<file path="config.mk">
export PLATFORM = ihp-sg13g2
export DESIGN_NAME = ppu_video_timing_flat
export DESIGN_NICKNAME = d
export VERILOG_FILES = /design/src/rtl/ppu_video_timing_if.sv /design/src/rtl/ppu_video_timing.sv /design/src/flat_wrapper.sv
export SDC_FILE = /design/constraint.sdc
export NUM_CORES = 1
export LEC_CHECK = 0
export BUFFER_PORTS_ARGS = -buffer_cell sg13g2_buf_2
export CORE_MARGIN = 22
export CORE_UTILIZATION = 55
export CTS_BUF_LIST = sg13g2_buf_16
export CTS_CLUSTER_SIZE = 5
export DETAILED_ROUTE_END_ITERATION = 10
export GPL_TIMING_DRIVEN = 1
export HOLD_SLACK_MARGIN = 0.15
export PLACE_DENSITY = 0.93
export SYNTH_ARGS = -nofsm -noshare
export SYNTH_HDL_FRONTEND = slang
export SYNTH_SLANG_ARGS = --single-unit
export TNS_END_PERCENT = 20
</file>
<file path="constraint.sdc">
create_clock -name clk -period 3.9 [get_ports clk]
set_clock_uncertainty 0.15 [all_clocks]
set_input_delay 1.17 -clock clk [delete_from_list [all_inputs] [get_ports clk]]
set_output_delay 1.17 -clock clk [all_outputs]
set_load 0.01 [all_outputs]
</file>
<file path="src/rtl/ppu_video_timing_if.sv">
// ============================================================================
// ppu_video_timing_if : pixel stream from the PPU output stage to the video sink
// Revision 1.0
// ============================================================================
`default_nettype none

interface ppu_video_timing_if;
  logic [7:0] pixel;
  logic       pixel_en;
  logic       frame;

  modport master (
    output pixel,
    output pixel_en,
    output frame
  );

  modport slave (
    input pixel,
    input pixel_en,
    input frame
  );
endinterface

`default_nettype wire

</file>
<file path="src/rtl/ppu_video_timing.sv">
// ============================================================================
// ppu_video_timing : 2C02 dot/scanline counters, odd-frame skip, vblank/NMI
//                    flag and registered pixel output stage
// Revision 1.0
// ============================================================================
`default_nettype none

module ppu_video_timing #(
  parameter int DOTS     = 341,
  parameter int LINES    = 262,
  parameter int VIS_W    = 256,
  parameter int VIS_H    = 240,
  parameter int VBL_LINE = 241,
  parameter int PRE_LINE = 261
) (
  input  logic                      clk,
  input  logic                      rst,
  input  logic                      render_en,
  input  logic                      nmi_en,
  input  logic                      status_rd,
  input  logic [7:0]                pal_idx,
  output logic [8:0]                dot,
  output logic [8:0]                line,
  output logic                      odd_frame,
  output logic                      status_vbl,
  output logic                      vblank,
  output logic                      nmi_n,
  ppu_video_timing_if.master        vid
);

  localparam logic [8:0] LAST_DOT   = 9'(DOTS - 1);
  localparam logic [8:0] SKIP_DOT   = 9'(DOTS - 2);
  localparam logic [8:0] LAST_LINE  = 9'(LINES - 1);
  localparam logic [8:0] PRE_L      = 9'(PRE_LINE);
  localparam logic [8:0] VBL_L      = 9'(VBL_LINE);
  localparam logic [8:0] VIS_W_L    = 9'(VIS_W);
  localparam logic [8:0] VIS_H_L    = 9'(VIS_H);

  logic       end_of_line;
  logic       on_pre_line;
  logic       skip_dot;
  logic       wrap_frame;
  logic       visible;
  logic       vbl_set;
  logic       vbl_clr;

  logic [7:0] pixel_q;
  logic       pixel_en_q;
  logic       frame_q;

  // ------------------------------------------------------------------------
  // Raster counters
  // ------------------------------------------------------------------------
  assign end_of_line = (dot == LAST_DOT);
  assign on_pre_line = (line == PRE_L);

  // The last dot of the pre-render line is dropped on odd frames while rendering.
  assign skip_dot    = on_pre_line && (dot == SKIP_DOT) && odd_frame && render_en;
  assign wrap_frame  = skip_dot || (end_of_line && (line == LAST_LINE));

  always_ff @(posedge clk or negedge rst) begin
    if (!rst) begin
      dot       <= '0;
      line      <= '0;
      odd_frame <= 1'b0;
    end else if (wrap_frame) begin
      dot       <= '0;
      line      <= '0;
      odd_frame <= ~odd_frame;
    end else if (end_of_line) begin
      dot       <= '0;
      line      <= line + 9'd1;
    end else begin
      dot       <= dot + 9'd1;
    end
  end

  // ------------------------------------------------------------------------
  // Vblank flag and NMI
  // ------------------------------------------------------------------------
  assign vbl_set = (line == VBL_L) && (dot == 9'd1);
  assign vbl_clr = on_pre_line && (dot == 9'd1);

  // A read landing on the set cycle wins: the flag is never raised that frame.
  always_ff @(posedge clk or negedge rst) begin
    if (!rst) begin
      vblank <= 1'b0;
    end else if (vbl_set && !status_rd) begin
      vblank <= 1'b1;
    end else if (vbl_clr) begin
      vblank <= 1'b0;
    end else if (status_rd) begin
      vblank <= 1'b0;
    end
  end

  assign status_vbl = vblank;
  assign nmi_n      = ~(vblank & nmi_en);

  // ------------------------------------------------------------------------
  // Pixel output stage
  // ------------------------------------------------------------------------
  assign visible = (line < VIS_H_L) && (dot >= 9'd1) && (dot <= VIS_W_L);

  always_ff @(posedge clk or negedge rst) begin
    if (!rst) begin
      pixel_q    <= '0;
      pixel_en_q <= 1'b0;
      frame_q    <= 1'b0;
    end else begin
      pixel_en_q <= visible;
      frame_q    <= on_pre_line;
      if (visible) begin
        pixel_q <= pal_idx;
      end
    end
  end

  assign vid.pixel    = pixel_q;
  assign vid.pixel_en = pixel_en_q;
  assign vid.frame    = frame_q;

endmodule

`default_nettype wire

</file>
<file path="src/flat_wrapper.sv">
// flat-port wrapper written by rule: the top's interface ports become plain ports
module ppu_video_timing_flat 
#(
  parameter int DOTS     = 341,
  parameter int LINES    = 262,
  parameter int VIS_W    = 256,
  parameter int VIS_H    = 240,
  parameter int VBL_LINE = 241,
  parameter int PRE_LINE = 261
)
  (clk, rst, render_en, nmi_en, status_rd, pal_idx, dot, line, odd_frame, status_vbl, vblank, nmi_n, vid_pixel, vid_pixel_en, vid_frame);
  ppu_video_timing_if vid_i ();
  input  logic clk;
  input  logic rst;
  input  logic render_en;
  input  logic nmi_en;
  input  logic status_rd;
  input  logic [7:0] pal_idx;
  output logic [8:0] dot;
  output logic [8:0] line;
  output logic odd_frame;
  output logic status_vbl;
  output logic vblank;
  output logic nmi_n;
  output wire logic [$bits(vid_i.pixel)-1:0] vid_pixel;
  output wire logic [$bits(vid_i.pixel_en)-1:0] vid_pixel_en;
  output wire logic [$bits(vid_i.frame)-1:0] vid_frame;
  assign vid_pixel = vid_i.pixel;
  assign vid_pixel_en = vid_i.pixel_en;
  assign vid_frame = vid_i.frame;
  ppu_video_timing #(.DOTS(DOTS), .LINES(LINES), .VIS_W(VIS_W), .VIS_H(VIS_H), .VBL_LINE(VBL_LINE), .PRE_LINE(PRE_LINE)) u_core (.clk(clk), .rst(rst), .render_en(render_en), .nmi_en(nmi_en), .status_rd(status_rd), .pal_idx(pal_idx), .dot(dot), .line(line), .odd_frame(odd_frame), .status_vbl(status_vbl), .vblank(vblank), .nmi_n(nmi_n), .vid(vid_i));
endmodule
</file>
==> summary.md, run 1 <==
| Metric | Value |
|---|---|
| Sequential Power Share | between 40% and 50% |
| Int Power | approximately 750 uW |
| Crit path max fanout | 1 |
| Metal4 Wirelength | roughly 37 um |
| Core Box Area | 4350 sq um |
| Wire per inst | 27.8 um |
| Mapped Nets | approximately 140 |
| Post-synth top flop | dfrbpq_1 |
| IO buf count | between 40 and 50 |
| Hold Slack | 0.144 ns |
| Placed cell count | roughly 170 |
| Worst-Skew Late Latency | 0.16 ns |
| Drt via density | around 6.0 |
| Max-fanout violation count | 0 |
| Mapped Avg Cell Area | 20.7 sq um |
| Gp weighted congestion | approximately 0.55 |
| Commonest cells in the netlist | dfrbpq_1 (30), nor2_1 (10), xnor2_1 (10) |
| Number of setup buffers added after CTS | 0 |
| Worst slew pin tran | between 0.2 and 0.3 ns |
| Io pins | 45 |
| Minimum clock period | 2.68 ns |
| Leak pwr | 0.0895 uW |
| Post-synthesis instance area | 2540 sq um |
| Min-delay worst type | reg2reg |
| Post-place setup slack | approximately 1.2 ns |
| Fin Setup TNS | 0 ns |
| Sequential fraction of the synthesis area | just under 60% |
| Max VDD drop | approximately 5000 uV |
| Max cap viols | 0 |
| CTS tree | built |
| Post-synthesis cell count | between 100 and 150 |
| Sw frac | about 14% |
| Largest net degree at the start of global routing | 9 |
| Die Y | between 100 and 150 um |
| Root Driver | buf_16 |
| Via count | 1,082 |
| Die width | 112 um |
| Power Dens Cells | roughly 260 nW/um^2 |
| RSZ-0062 raised after global routing | no |
| Metal2 Wirelength | 2.71 mm |
| Crit end category | output port |
| Sw Pwr | 121 uW |
| Final-layout fill cell count | 186 |
| CTS Sinks | 30 |
| Register Area | approximately 1500 sq um |
| Total length of routed wires | 5.00 mm |
| Remaining Overflow, GRT | 0 |
| Tap cells | 0 |
| GRT Total Usage | 6.04% |
| Final slew viol count | 0 |
| Post-synth top area share | approximately 58% |
| Share of total power in the clock network | just over 50% |
| Post-DP HPWL | ~3.8 mm |
| First-pass GRT wire length | 8.02 mm |
| Inserted Clock Buffers | 9 |
| DRT iter0 DRCs | 53 |
| Flops & latches, synth | 30 |
| Die area | 12,500 sq um |
| Remaining DRCs | 0 |
| Crit path DAT | between 1 and 1.5 ns |
| Clock buffer depth | 2 |
| Initial DRT Pass Iterations | 4 |
| Cts repair resizes | 0 |
| Final hold violation count | 0 |
| Syn-to-layout area delta | 32.1% |
| Multi-input combinational cell area | 989 sq um |
| Startpoint Class | primary input |
| Crit path required time | about 2.6 ns |
| Cts hold-fix bufs | 0 |
| # H-tree levels | 3 |
| Overall power | 872 uW |
| Initial antenna violation count | 0 |
| Final #Nets | between 150 and 200 |
| Most common cell in the synthesized netlist | dfrbpq_1 |
| Antenna-violating nets left | 0 |
| Placement row count | 17 |
| Vias in the first global route | between 1,000 and 1,500 |
| Fmax | 373 MHz |
| Share of post-route cells with drive strength above 1 | ~34% |
| Worst-path clk slew | around 0.020 ns |
| Detail Route Metal3 WL | around 2.3 mm |
| Critical path type | in2out |
| Slew HR | approximately nine tenths |
| Top cells by area, synth | dfrbpq_1 (58%), mux2_1 (5.7%), xnor2_1 (5.7%) |
| Status | complete, no violations |
| Final std cells w/o fill | 180 |
| Logic pwr share | around 1.8% |
| Worst Setup Slack, final | around 1.2 ns |
| Synth cell types | 29 |
| Initial Utilization | between 50% and 60% |
| Synth area leader | dfrbpq_1 |
| Final critical-path share of the clock period | between 60% and 70% |
| Setup violations, final | 0 |
| Diodes inserted | 0 |
| YS warnings | 1 |
[placed cells by master (no fill, tap or decap), types with 2 or more instances in the layout]
master / instances
dfrbpq_1: 30
xnor2_1: 10
buf_16: 9
o21ai_1: 3
inv_1: 7
and2_1: 4
buf_2: 44
mux2_1: 8
xor2_1: 8
nand4_1: 8
nand2_1: 6
nor2_1: 10
nand3_1: 6
buf_1: 6
nor2b_1: 3
nor4_2: 2
and4_1: 3
nor3_2: 2
[path summary, 6_finish.rpt]
kind / start / endpoint / slack [ns] / cells past startpoint
worst max-delay path: nmi_en / nmi_n / 1.22 / 3
worst min-delay path: u_core.odd_frame / u_core.odd_frame / 0.14 / 1
worst max register to register: u_core.dot[4] / u_core.vid.pixel[3] / 2.43 / 6
worst min register to register: u_core.odd_frame / u_core.odd_frame / 0.14 / 1
max in group asynchronous: rst / u_core.vid.pixel[5] / 2.05 / 3
min in group asynchronous: rst / u_core.odd_frame / 1.06 / 1
[worst max-delay path, stage by stage]
cell	delay, ns
buf_2	0.05
nand2_1	0.05
buf_2	0.09
[power groups by stage]
stage / Clock (uW) / Sequential, uW / Combinational, uW
finish: 447 / 410 / 15.3
global route: 462 / 410 / 17.0
CTS: 452 / 410 / 15.7
detailed placement: 0 / 412 / 15.4
global placement: 0 / 412 / 14.8
floorplan: 0 / 413 / 2.16
[metal layers]
metal | global-route usage [%] | part of all wire (%) | vias to the layer above
Metal5 | 0 | 0 | -
Metal1 | - | - | 561
Metal3 | 9.35 | 45 | 8
Metal4 | 0 | 0.74 | 0
Metal2 | 15.6 | 54 | 513
[per-stage QoR]
step	utilization, %	cell area, sq um
floorplan	-	2540
global placement	67.5	2940
detailed placement	67.5	2940
CTS	77.1	3350
global route	77.1	3350
finish	77.1	3350
[cell families (layout without fill, tap and decap cells)]
family                 after synthesis  count (layout)  synth area share (%)
AND/OR/NAND/NOR                     53              53                  21.5
flip-flops                          30              30                  57.9
XOR/XNOR                            18              18                  10.3
buffers and inverters               10              67                  3.21
multiplexers                         8               8                  5.71
AO/OA/AOI/OAI                        4               4                  1.43
[layout make-up]
cell class	instances	area share, %
multi-input combinational	83	29.5
timing repair buffer	50	13.2
clock inverter	2	0.324
inverter	6	1.03
clock buffer	9	12.2
sequential	30	43.8
[registers in the layout, indices dropped and copies added (netlist names)]
name / flops
u_core.dot: 9
u_core.line: 9
u_core.vid.pixel: 8
u_core.odd_frame: 1
u_core.status_vbl: 1
u_core.vid.frame: 1
u_core.vid.pixel_en: 1
Power figures use the tool's default switching activity.
==> run 2: changes to the inputs <==
--- a/config.mk
+++ b/config.mk
@@ -5,15 +5,16 @@
 export SDC_FILE = /design/constraint.sdc
 export NUM_CORES = 1
 export LEC_CHECK = 0
+export ABC_AREA = 1
 export BUFFER_PORTS_ARGS = -buffer_cell sg13g2_buf_2
 export CORE_MARGIN = 22
-export CORE_UTILIZATION = 55
+export CORE_UTILIZATION = 47
 export CTS_BUF_LIST = sg13g2_buf_16
 export CTS_CLUSTER_SIZE = 5
 export DETAILED_ROUTE_END_ITERATION = 10
 export GPL_TIMING_DRIVEN = 1
 export HOLD_SLACK_MARGIN = 0.15
-export PLACE_DENSITY = 0.93
+export PLACE_DENSITY = 0.85
 export SYNTH_ARGS = -nofsm -noshare
 export SYNTH_HDL_FRONTEND = slang
 export SYNTH_SLANG_ARGS = --single-unit
==> constraint.sdc (replaced) <==
create_clock -name clk -period 2.3 [get_ports clk]
set_clock_uncertainty 0.15 [all_clocks]
set_input_delay 0.69 -clock clk [delete_from_list [all_inputs] [get_ports clk]]
set_output_delay 0.69 -clock clk [all_outputs]
set_load 0.01 [all_outputs]
==> run 2 against run 1 <==
  * First-iteration DRC count grew 25%
  * Die area up 14%
  * Final cell count increased by 35%
  * Flip-flop and latch count unchanged
  * Via count up 22%
  * Synthesized cell count is 42% higher
  * Non-clock buffer count up 8
  * Total power rose by 66%
  * Critical path depth unchanged
  * Core utilization shrank 9.5 points
  * Sequential share of layout area shrank 3.7 points
  * Largest cell class unchanged
==> summary.md, run 2 <==
| Metric | Value |
|---|---|
| Antenna-violating nets left | 0 (unchanged) |
| Most frequent cells in the layout | nand2_1 (49), buf_2 (44), dfrbpq_1 (30) |
| Share of post-route cells with drive strength above 1 | 25.5% (-8.9 points) |
| Die area | 14,300 sq um (+14%) |
| Initial DRT Pass Iterations | 4 (unchanged) |
| Remaining DRCs | 0 (unchanged) |
| Logic pwr share | 1.0% (-0.8 points) |
| Most common cell after layout, fill and taps aside | nand2_1 |
| Cts hold-fix bufs | 7 (+7) |
| Compound-Gate Fraction of Synth Area | 1.89% (+0.46 points) |
| WHS Path Cells | 2 (+1) |
| Slowest-stage cell, CP | buf_2 |
| Post-synth top flop | dfrbpq_1 |
| Critical path type | in2out |
| Max VDD drop | 7930 uV (+61%) |
| CP bufs+invs | 2 (unchanged) |
| Crit path max fanout | 1 (unchanged) |
| Placement row count | 19 (+2) |
| CP peak stage delay | 0.09 ns (about the same) |
| Post-DP HPWL | 4.17 mm (+8.8%) |
| Max-fanout violation count | 0 (unchanged) |
| Commonest cells in the netlist | nand2_1 (49), dfrbpq_1 (30), inv_1 (20), nand3_1 (19), nor2_1 (16) |
| Io pins | 45 (unchanged) |
| CTS Sinks | 30 (unchanged) |
| Synth cell types | 18 (-38%) |
| Mapped Avg Cell Area | 15.4 sq um (-26%) |
| Power Dens Cells | 394 nW/um^2 (+52%) |
| Fin Setup TNS | 0 ns (unchanged) |
| Synth area leader | dfrbpq_1 |
| Crit end category | output port |
| Worst-path clk slew | 0.02 ns (about the same) |
| Total length of routed wires | 5.60 mm (+12%) |
| Tap cells | 0 (unchanged) |
| Inserted Clock Buffers | 9 (unchanged) |
| Sequential fraction of the synthesis area | 54.7% (-3.2 points) |
| Flops & latches, synth | 30 (unchanged) |
| Startpoint Class | primary input |
| Post-synthesis cell count | 175 (+42%) |
| Number of setup buffers added after CTS | 0 (unchanged) |
| Most common cell in the synthesized netlist | nand2_1 |
| IO buf count | 44 (unchanged) |
| Cts repair resizes | 0 (unchanged) |
| # H-tree levels | 3 (unchanged) |
| Sequential Power Share | 46.6% (-0.4 points) |
| Die Y | 120 um (+6.8%) |
| Final critical-path share of the clock period | between 70 and 80% |
| Top cell by count, worst path | buf_2 |
| Share of total power in the clock network | 52.4% (+1.1 points) |
| Fmax | between 500 and 600 MHz |
| Reg2reg path depth | 7 (+1) |
| Slew HR | 87.0% (-1.6 points) |
| Wire per inst | 23.0 um (-17%) |
| Status | complete, no violations |
| CP top delay family | buffers and inverters |
| Die width | 120 um (+6.8%) |
| Worst-Skew Late Latency | 0.16 ns (about the same) |
| Diodes inserted | 0 (unchanged) |
| Mapped Nets | 188 (+38%) |
| Largest family of logic cells by synthesized area | simple AND/OR/NAND/NOR gates |
| Max cap viols | 0 (unchanged) |
| Min-delay worst type | reg2reg |
| Largest net degree at the start of global routing | 9 (unchanged) |
| Vias in the first global route | 1,304 (+13%) |
| Int Power | 1250 uW (+66%) |
| Initial Utilization | 49.6% (-8.8 points) |
| Crit path DAT | 0.89 ns (-0.47 ns) |
| Final std cells w/o fill | 243 (+35%) |
| Placed cell count | 225 (+33%) |
| YS warnings | 1 (unchanged) |
| WP depth | 3 (unchanged) |
| Root Driver | buf_16 |
| Sw frac | 13.6% (-0.22 points) |
| Setup violations, final | 0 (unchanged) |
| Via count | 1,321 (+22%) |
| Top cells by area, synth | dfrbpq_1 (55%), nand2_1 (13%), nand3_1 (6.4%) |
| Core Box Area | 5410 sq um (+24%) |
| XOR/XNOR Fraction of Synth Area | 5.94% (-4.3 points) |
| Post-synth top area share | 54.7% (-3.2 points) |
| Critical-path cell list | buf_2, nand2_1, buf_2 |
| Post-synthesis mux area share | 0% (-5.7 points) |
| Initial antenna violation count | 0 (unchanged) |
| Final-layout fill cell count | 250 (+34%) |
| Syn-to-layout area delta | 36.3% |
| Drt via density | 5.44 (-9.6%) |
| Final slew viol count | 0 (unchanged) |
| Worst slew pin tran | 0.325 ns (+0.0410 ns) |
| Clock buffer depth | 2 (unchanged) |
| RSZ-0062 raised after global routing | no |
| Crit path required time | 1.46 ns (-1.12 ns) |
| Simple-gate area share of the yosys netlist | 32.9% (+11 points) |
| Post-synthesis instance area | 2690 sq um (+5.8%) |
| Minimum clock period | between 1.5 and 2 ns |
| GRT Total Usage | 5.88% (-0.16 points) |
| DRT iter0 DRCs | 66 (+25%) |
| CTS tree | built |
| First-pass GRT wire length | 8.81 mm (+9.9%) |
| Remaining Overflow, GRT | 0 (unchanged) |
| Final hold violation count | 0 (unchanged) |
| Final #Nets | 256 (+33%) |
| Gp weighted congestion | 0.495 (-10%) |
| Leak pwr | 0.140 uW (+57%) |
| Sw Pwr | 196 uW (+63%) |
==> run 2: changes by cell type in the layout (fill, tap and decap cells not counted), moves of 6 or more <==
cell and change:
dlygate4sd3_1 +7, inv_1 +15, mux2_1 -8, nand2_1 +43, nand3_1 +13, nand4_1 -8
nor2_1 +6, nor3_1 +9
==> run 2: cell families after synthesis <==
kind of cell / count (synthesis)
XOR/XNOR: 11
flip-flops: 30
AND/OR/NAND/NOR: 107
buffers and inverters: 22
AO/OA/AOI/OAI: 5
==> run 2: final cells by class <==
cell class | instances | area [sq um] | area share [%]
flip-flops and latches | 30 | 1470 | 40.1
multi-input cells | 123 | 1090 | 29.9
repair buffers | 58 | 564 | 15.4
clock buffers | 9 | 408 | 11.1
inverters | 21 | 116 | 3.17
clock inverters | 2 | 10.9 | 0.297
==> run 2: tightest hold or removal path, cell delays in order (launching register included) <==
cell and delay [ns]:
dfrbpq_1 0.18, nand2_1 0.04, nand2_1 0.04
==> run 2: final timing paths <==
check | start | endpoint | slack, ns
setup reg to reg | u_core.line[0] | u_core.line[7] | 0.89
setup / recovery | nmi_en | nmi_n | 0.57
hold reg to reg | u_core.vid.pixel[4] | u_core.vid.pixel[4] | 0.15
hold / removal | u_core.vid.pixel[4] | u_core.vid.pixel[4] | 0.15
max in group asynchronous | rst | u_core.dot[6] | 0.97
min in group asynchronous | rst | u_core.vid.frame | 0.58
==> run 2: per-stage QoR <==
stage,power (uW),setup slack [ns],hold slack [ns],utilization [%],instance area [sq um]
final,1440,0.573,0.149,67.7,3660
after global routing,1480,0.559,0.167,67.7,3660
after CTS,1450,0.571,0.156,67.7,3660
after detailed placement,692,0.571,0.129,57.8,3130
after global placement,691,0.587,0.124,57.8,3130
after floorplan,677,0.705,0.141,-,2690
==> run 2: per-layer routing <==
| layer | vias up | routed length [um] | GRT usage (%) |
|---|---|---|---|
| Metal3 | 24 | 2230 | 8.29 |
| Metal5 | - | 0 | 0 |
| Metal4 | 0 | 84 | 0 |
| Metal1 | 715 | - | - |
| Metal2 | 582 | 3280 | 16.3 |
==> run 2: power groups by stage <==
stage	sequential, uW	clock (uW)	combinational (uW)
after floorplan	677	0	0.0146
after global placement	677	0	14.5
after detailed placement	677	0	14.6
after CTS	673	763	14.6
after global routing	672	791	15.7
final	673	757	14.4
==> run 3: changes to the inputs <==
--- a/config.mk
+++ b/config.mk
@@ -5,16 +5,16 @@
 export SDC_FILE = /design/constraint.sdc
 export NUM_CORES = 1
 export LEC_CHECK = 0
-export ABC_AREA = 1
+export ABC_AREA = 0
 export BUFFER_PORTS_ARGS = -buffer_cell sg13g2_buf_2
 export CORE_MARGIN = 22
-export CORE_UTILIZATION = 47
+export CORE_UTILIZATION = 51
 export CTS_BUF_LIST = sg13g2_buf_16
 export CTS_CLUSTER_SIZE = 5
 export DETAILED_ROUTE_END_ITERATION = 10
 export GPL_TIMING_DRIVEN = 1
 export HOLD_SLACK_MARGIN = 0.15
-export PLACE_DENSITY = 0.85
+export PLACE_DENSITY = 0.88
 export SYNTH_ARGS = -nofsm -noshare
 export SYNTH_HDL_FRONTEND = slang
 export SYNTH_SLANG_ARGS = --single-unit
==> constraint.sdc (replaced) <==
create_clock -name clk -period 1.8 [get_ports clk]
set_clock_uncertainty 0.15 [all_clocks]
set_input_delay 0.54 -clock clk [delete_from_list [all_inputs] [get_ports clk]]
set_output_delay 0.54 -clock clk [all_outputs]
set_load 0.01 [all_outputs]
==> run 3 against run 2 <==
  * Sequential share of layout area rose by 3.6 points
  * Non-clock buffer count fell by 7
  * First-iteration DRC count rose by 38%
  * Largest cell class unchanged
==> summary.md, run 3 (synthesis results as in run 1) <==
| Metric | Value |
|---|---|
| Status | complete, no violations |
| Cts repair resizes | 0 (unchanged) |
| Tap cells | 0 (unchanged) |
| Via count | 1,082 (-18%) |
| Antenna-violating nets left | 0 (unchanged) |
| Startpoint Class | flip-flop |
| Int Power | 1630 uW (+31%) |
| Slew HR | 89.7% (+2.7 points) |
| CTS tree | built |
| Worst reg2reg startpoint | u_core.dot[4] |
| Total length of routed wires | 5.38 mm (-4.0%) |
| Multi-input combinational cell area | 989 sq um (-9.6%) |
| Number of setup buffers added after CTS | 0 (unchanged) |
| Max cap viols | 0 (unchanged) |
| Minimum clock period | roughly 1.5 ns |
| Reg2reg path depth | 6 (-1) |
| Critical path type | reg2reg |
| Die Y | 115 um (-4.2%) |
| Placed cell count | 170 (-24%) |
| Initial DRT Pass Iterations | 4 (unchanged) |
| Root Driver | buf_16 |
| RSZ-0062 raised after global routing | no |
| FF-to-FF End | u_core.vid.pixel[1] |
| Hold EP | u_core.odd_frame |
| Initial Utilization | 53.3% (+3.6 points) |
| Crit path DAT | 1.36 ns (+0.47 ns) |
| Most common cell after layout, fill and taps aside | buf_2 |
| Initial antenna violation count | 0 (unchanged) |
| Final critical-path share of the clock period | about 82% |
| Remaining DRCs | 0 (unchanged) |
| Share of post-route cells with drive strength above 1 | 34.3% (+8.7 points) |
| Most frequent cells in the layout | buf_2 (44), dfrbpq_1 (30), nor2_1 (10), xnor2_1 (10), buf_16 (9) |
| Fmax | roughly 680 MHz |
| Final-layout fill cell count | 216 (-14%) |
| Final hold violation count | 0 (unchanged) |
| Vias in the first global route | 1,119 (-14%) |
| IO buf count | 44 (unchanged) |
| Placement row count | 18 (-1) |
| # H-tree levels | 3 (unchanged) |
| Crit path required time | 1.68 ns (+0.22 ns) |
| Post-DP HPWL | 4.17 mm (about the same) |
| Power Dens Cells | 562 nW/um^2 (+42%) |
| Syn-to-layout area delta | 32.4% |
| Worst-path clk slew | 0.02 ns (about the same) |
| Logic pwr share | 1.8% (+0.8 points) |
| Worst slew pin tran | 0.258 ns (-0.0672 ns) |
| WHS Path Cells | 1 (-1) |
| Largest net degree at the start of global routing | 9 (unchanged) |
| First-pass GRT wire length | 7.97 mm (-9.6%) |
| Max VDD drop | 4600 uV (-42%) |
| DRT iter0 DRCs | 91 (+38%) |
| Inserted Clock Buffers | 9 (unchanged) |
| Crit path max fanout | 8 (+7) |
| Worst R2R Setup Slack | 0.33 ns (-0.56 ns) |
| Register Area | 1470 sq um (unchanged) |
| HP Start | u_core.odd_frame |
| Worst-Skew Late Latency | 0.15 ns (about the same) |
| Final slew viol count | 0 (unchanged) |
| Die width | 115 um (-4.2%) |
| Sw Pwr | 260 uW (+32%) |
| Sw frac | 13.7% (+0.14 points) |
| Core Box Area | 4770 sq um (-12%) |
| Max-fanout violation count | 0 (unchanged) |
| Wire per inst | 29.7 um (+29%) |
| Fin Setup TNS | 0 ns (unchanged) |
| Clock buffer depth | 2 (unchanged) |
| Leak pwr | 0.116 uW (-17%) |
| Die area | 13,100 sq um (-8.2%) |
| Final std cells w/o fill | 181 (-26%) |
| Sequential Power Share | 47.0% (+0.4 points) |
| Gp weighted congestion | 0.522 (+5.4%) |
| Crit end category | flip-flop |
| Drt via density | 5.98 (+10%) |
| Cts hold-fix bufs | 0 (-7) |
| Min-delay worst type | reg2reg |
| Final #Nets | 194 (-24%) |
| Remaining Overflow, GRT | 0 (unchanged) |
| Io pins | 45 (unchanged) |
| GRT Total Usage | 5.91% (+0.028 points) |
| Share of total power in the clock network | 51.2% (-1.2 points) |
| CTS Sinks | 30 (unchanged) |
| Diodes inserted | 0 (unchanged) |
| Setup violations, final | 0 (unchanged) |
==> run 3: cell types whose count changed in the layout (fill, tap and decap cells not counted), sizes merged, moves of 4 or more <==
| cell | delta |
|---|---|
| nand2 | -44 |
| inv | -15 |
| nand3 | -13 |
| nor3 | -9 |
| mux2 | +8 |
| nand4 | +8 |
| dlygate4sd3 | -7 |
| nor2 | -7 |
| a21oi | -4 |
| and2 | +4 |
| and4 | +4 |
| xor2 | +4 |
==> run 3: power groups by stage <==
stage	clock (uW)	sequential [uW]	combinational, uW
2_1_floorplan	0	895	4.66
3_3_place_gp	0	892	33.0
3_5_place_dp	0	893	33.8
4_1_cts	977	888	34.7
5_1_grt	1000	888	37.1
6_report	967	888	34.0
==> run 3: worst max path at each step <==
| stage | from | slack, ns | cells after the start | endpoint |
|---|---|---|---|---|
| floorplan | nmi_en | 0.50 | 1 | nmi_n |
| global placement | nmi_en | 0.38 | 3 | nmi_n |
| detailed placement | u_core.dot[4] | 0.33 | 6 | u_core.vid.pixel[3] |
| CTS | u_core.dot[4] | 0.32 | 6 | u_core.vid.pixel[1] |
| global route | u_core.line[2] | 0.23 | 5 | u_core.line[0] |
| finish | u_core.dot[4] | 0.33 | 6 | u_core.vid.pixel[1] |
==> run 3: layout make-up <==
class | count | area share (%)
Clock buffer | 9 | 12.1
Clock inverter | 2 | 0.324
Inverter | 6 | 1.03
Multi-Input combinational cell | 83 | 29.4
Sequential cell | 30 | 43.7
Timing Repair Buffer | 51 | 13.4
==> run 3: critical path, stage by stage (launching register included) <==
cell and delay [ns]:
dfrbpq_1 0.24, nor4_2 0.18, nand3_1 0.13, xnor2_1 0.12, or3_1 0.17, buf_1 0.18
mux2_1 0.18
==> run 3: routing by layer <==
layer,global-route usage (%),wire (um)
Metal5,0,0
Metal2,16.4,2980
Metal3,8.34,2260
Metal4,0,140
==> run 3: per-stage QoR <==
step           worst slack (ns)  hold WS (ns)  util (%)  total power, uW  instance area [sq um]
6_report                  0.326         0.159      70.5             1890                   3360
5_1_grt                   0.227         0.179      70.5             1930                   3360
3_3_place_gp              0.383         0.130      61.7              926                   2940
3_5_place_dp              0.327         0.162      61.7              927                   2940
2_1_floorplan             0.505         0.139         -              900                   2540
4_1_cts                   0.318         0.167      70.5             1900                   3360
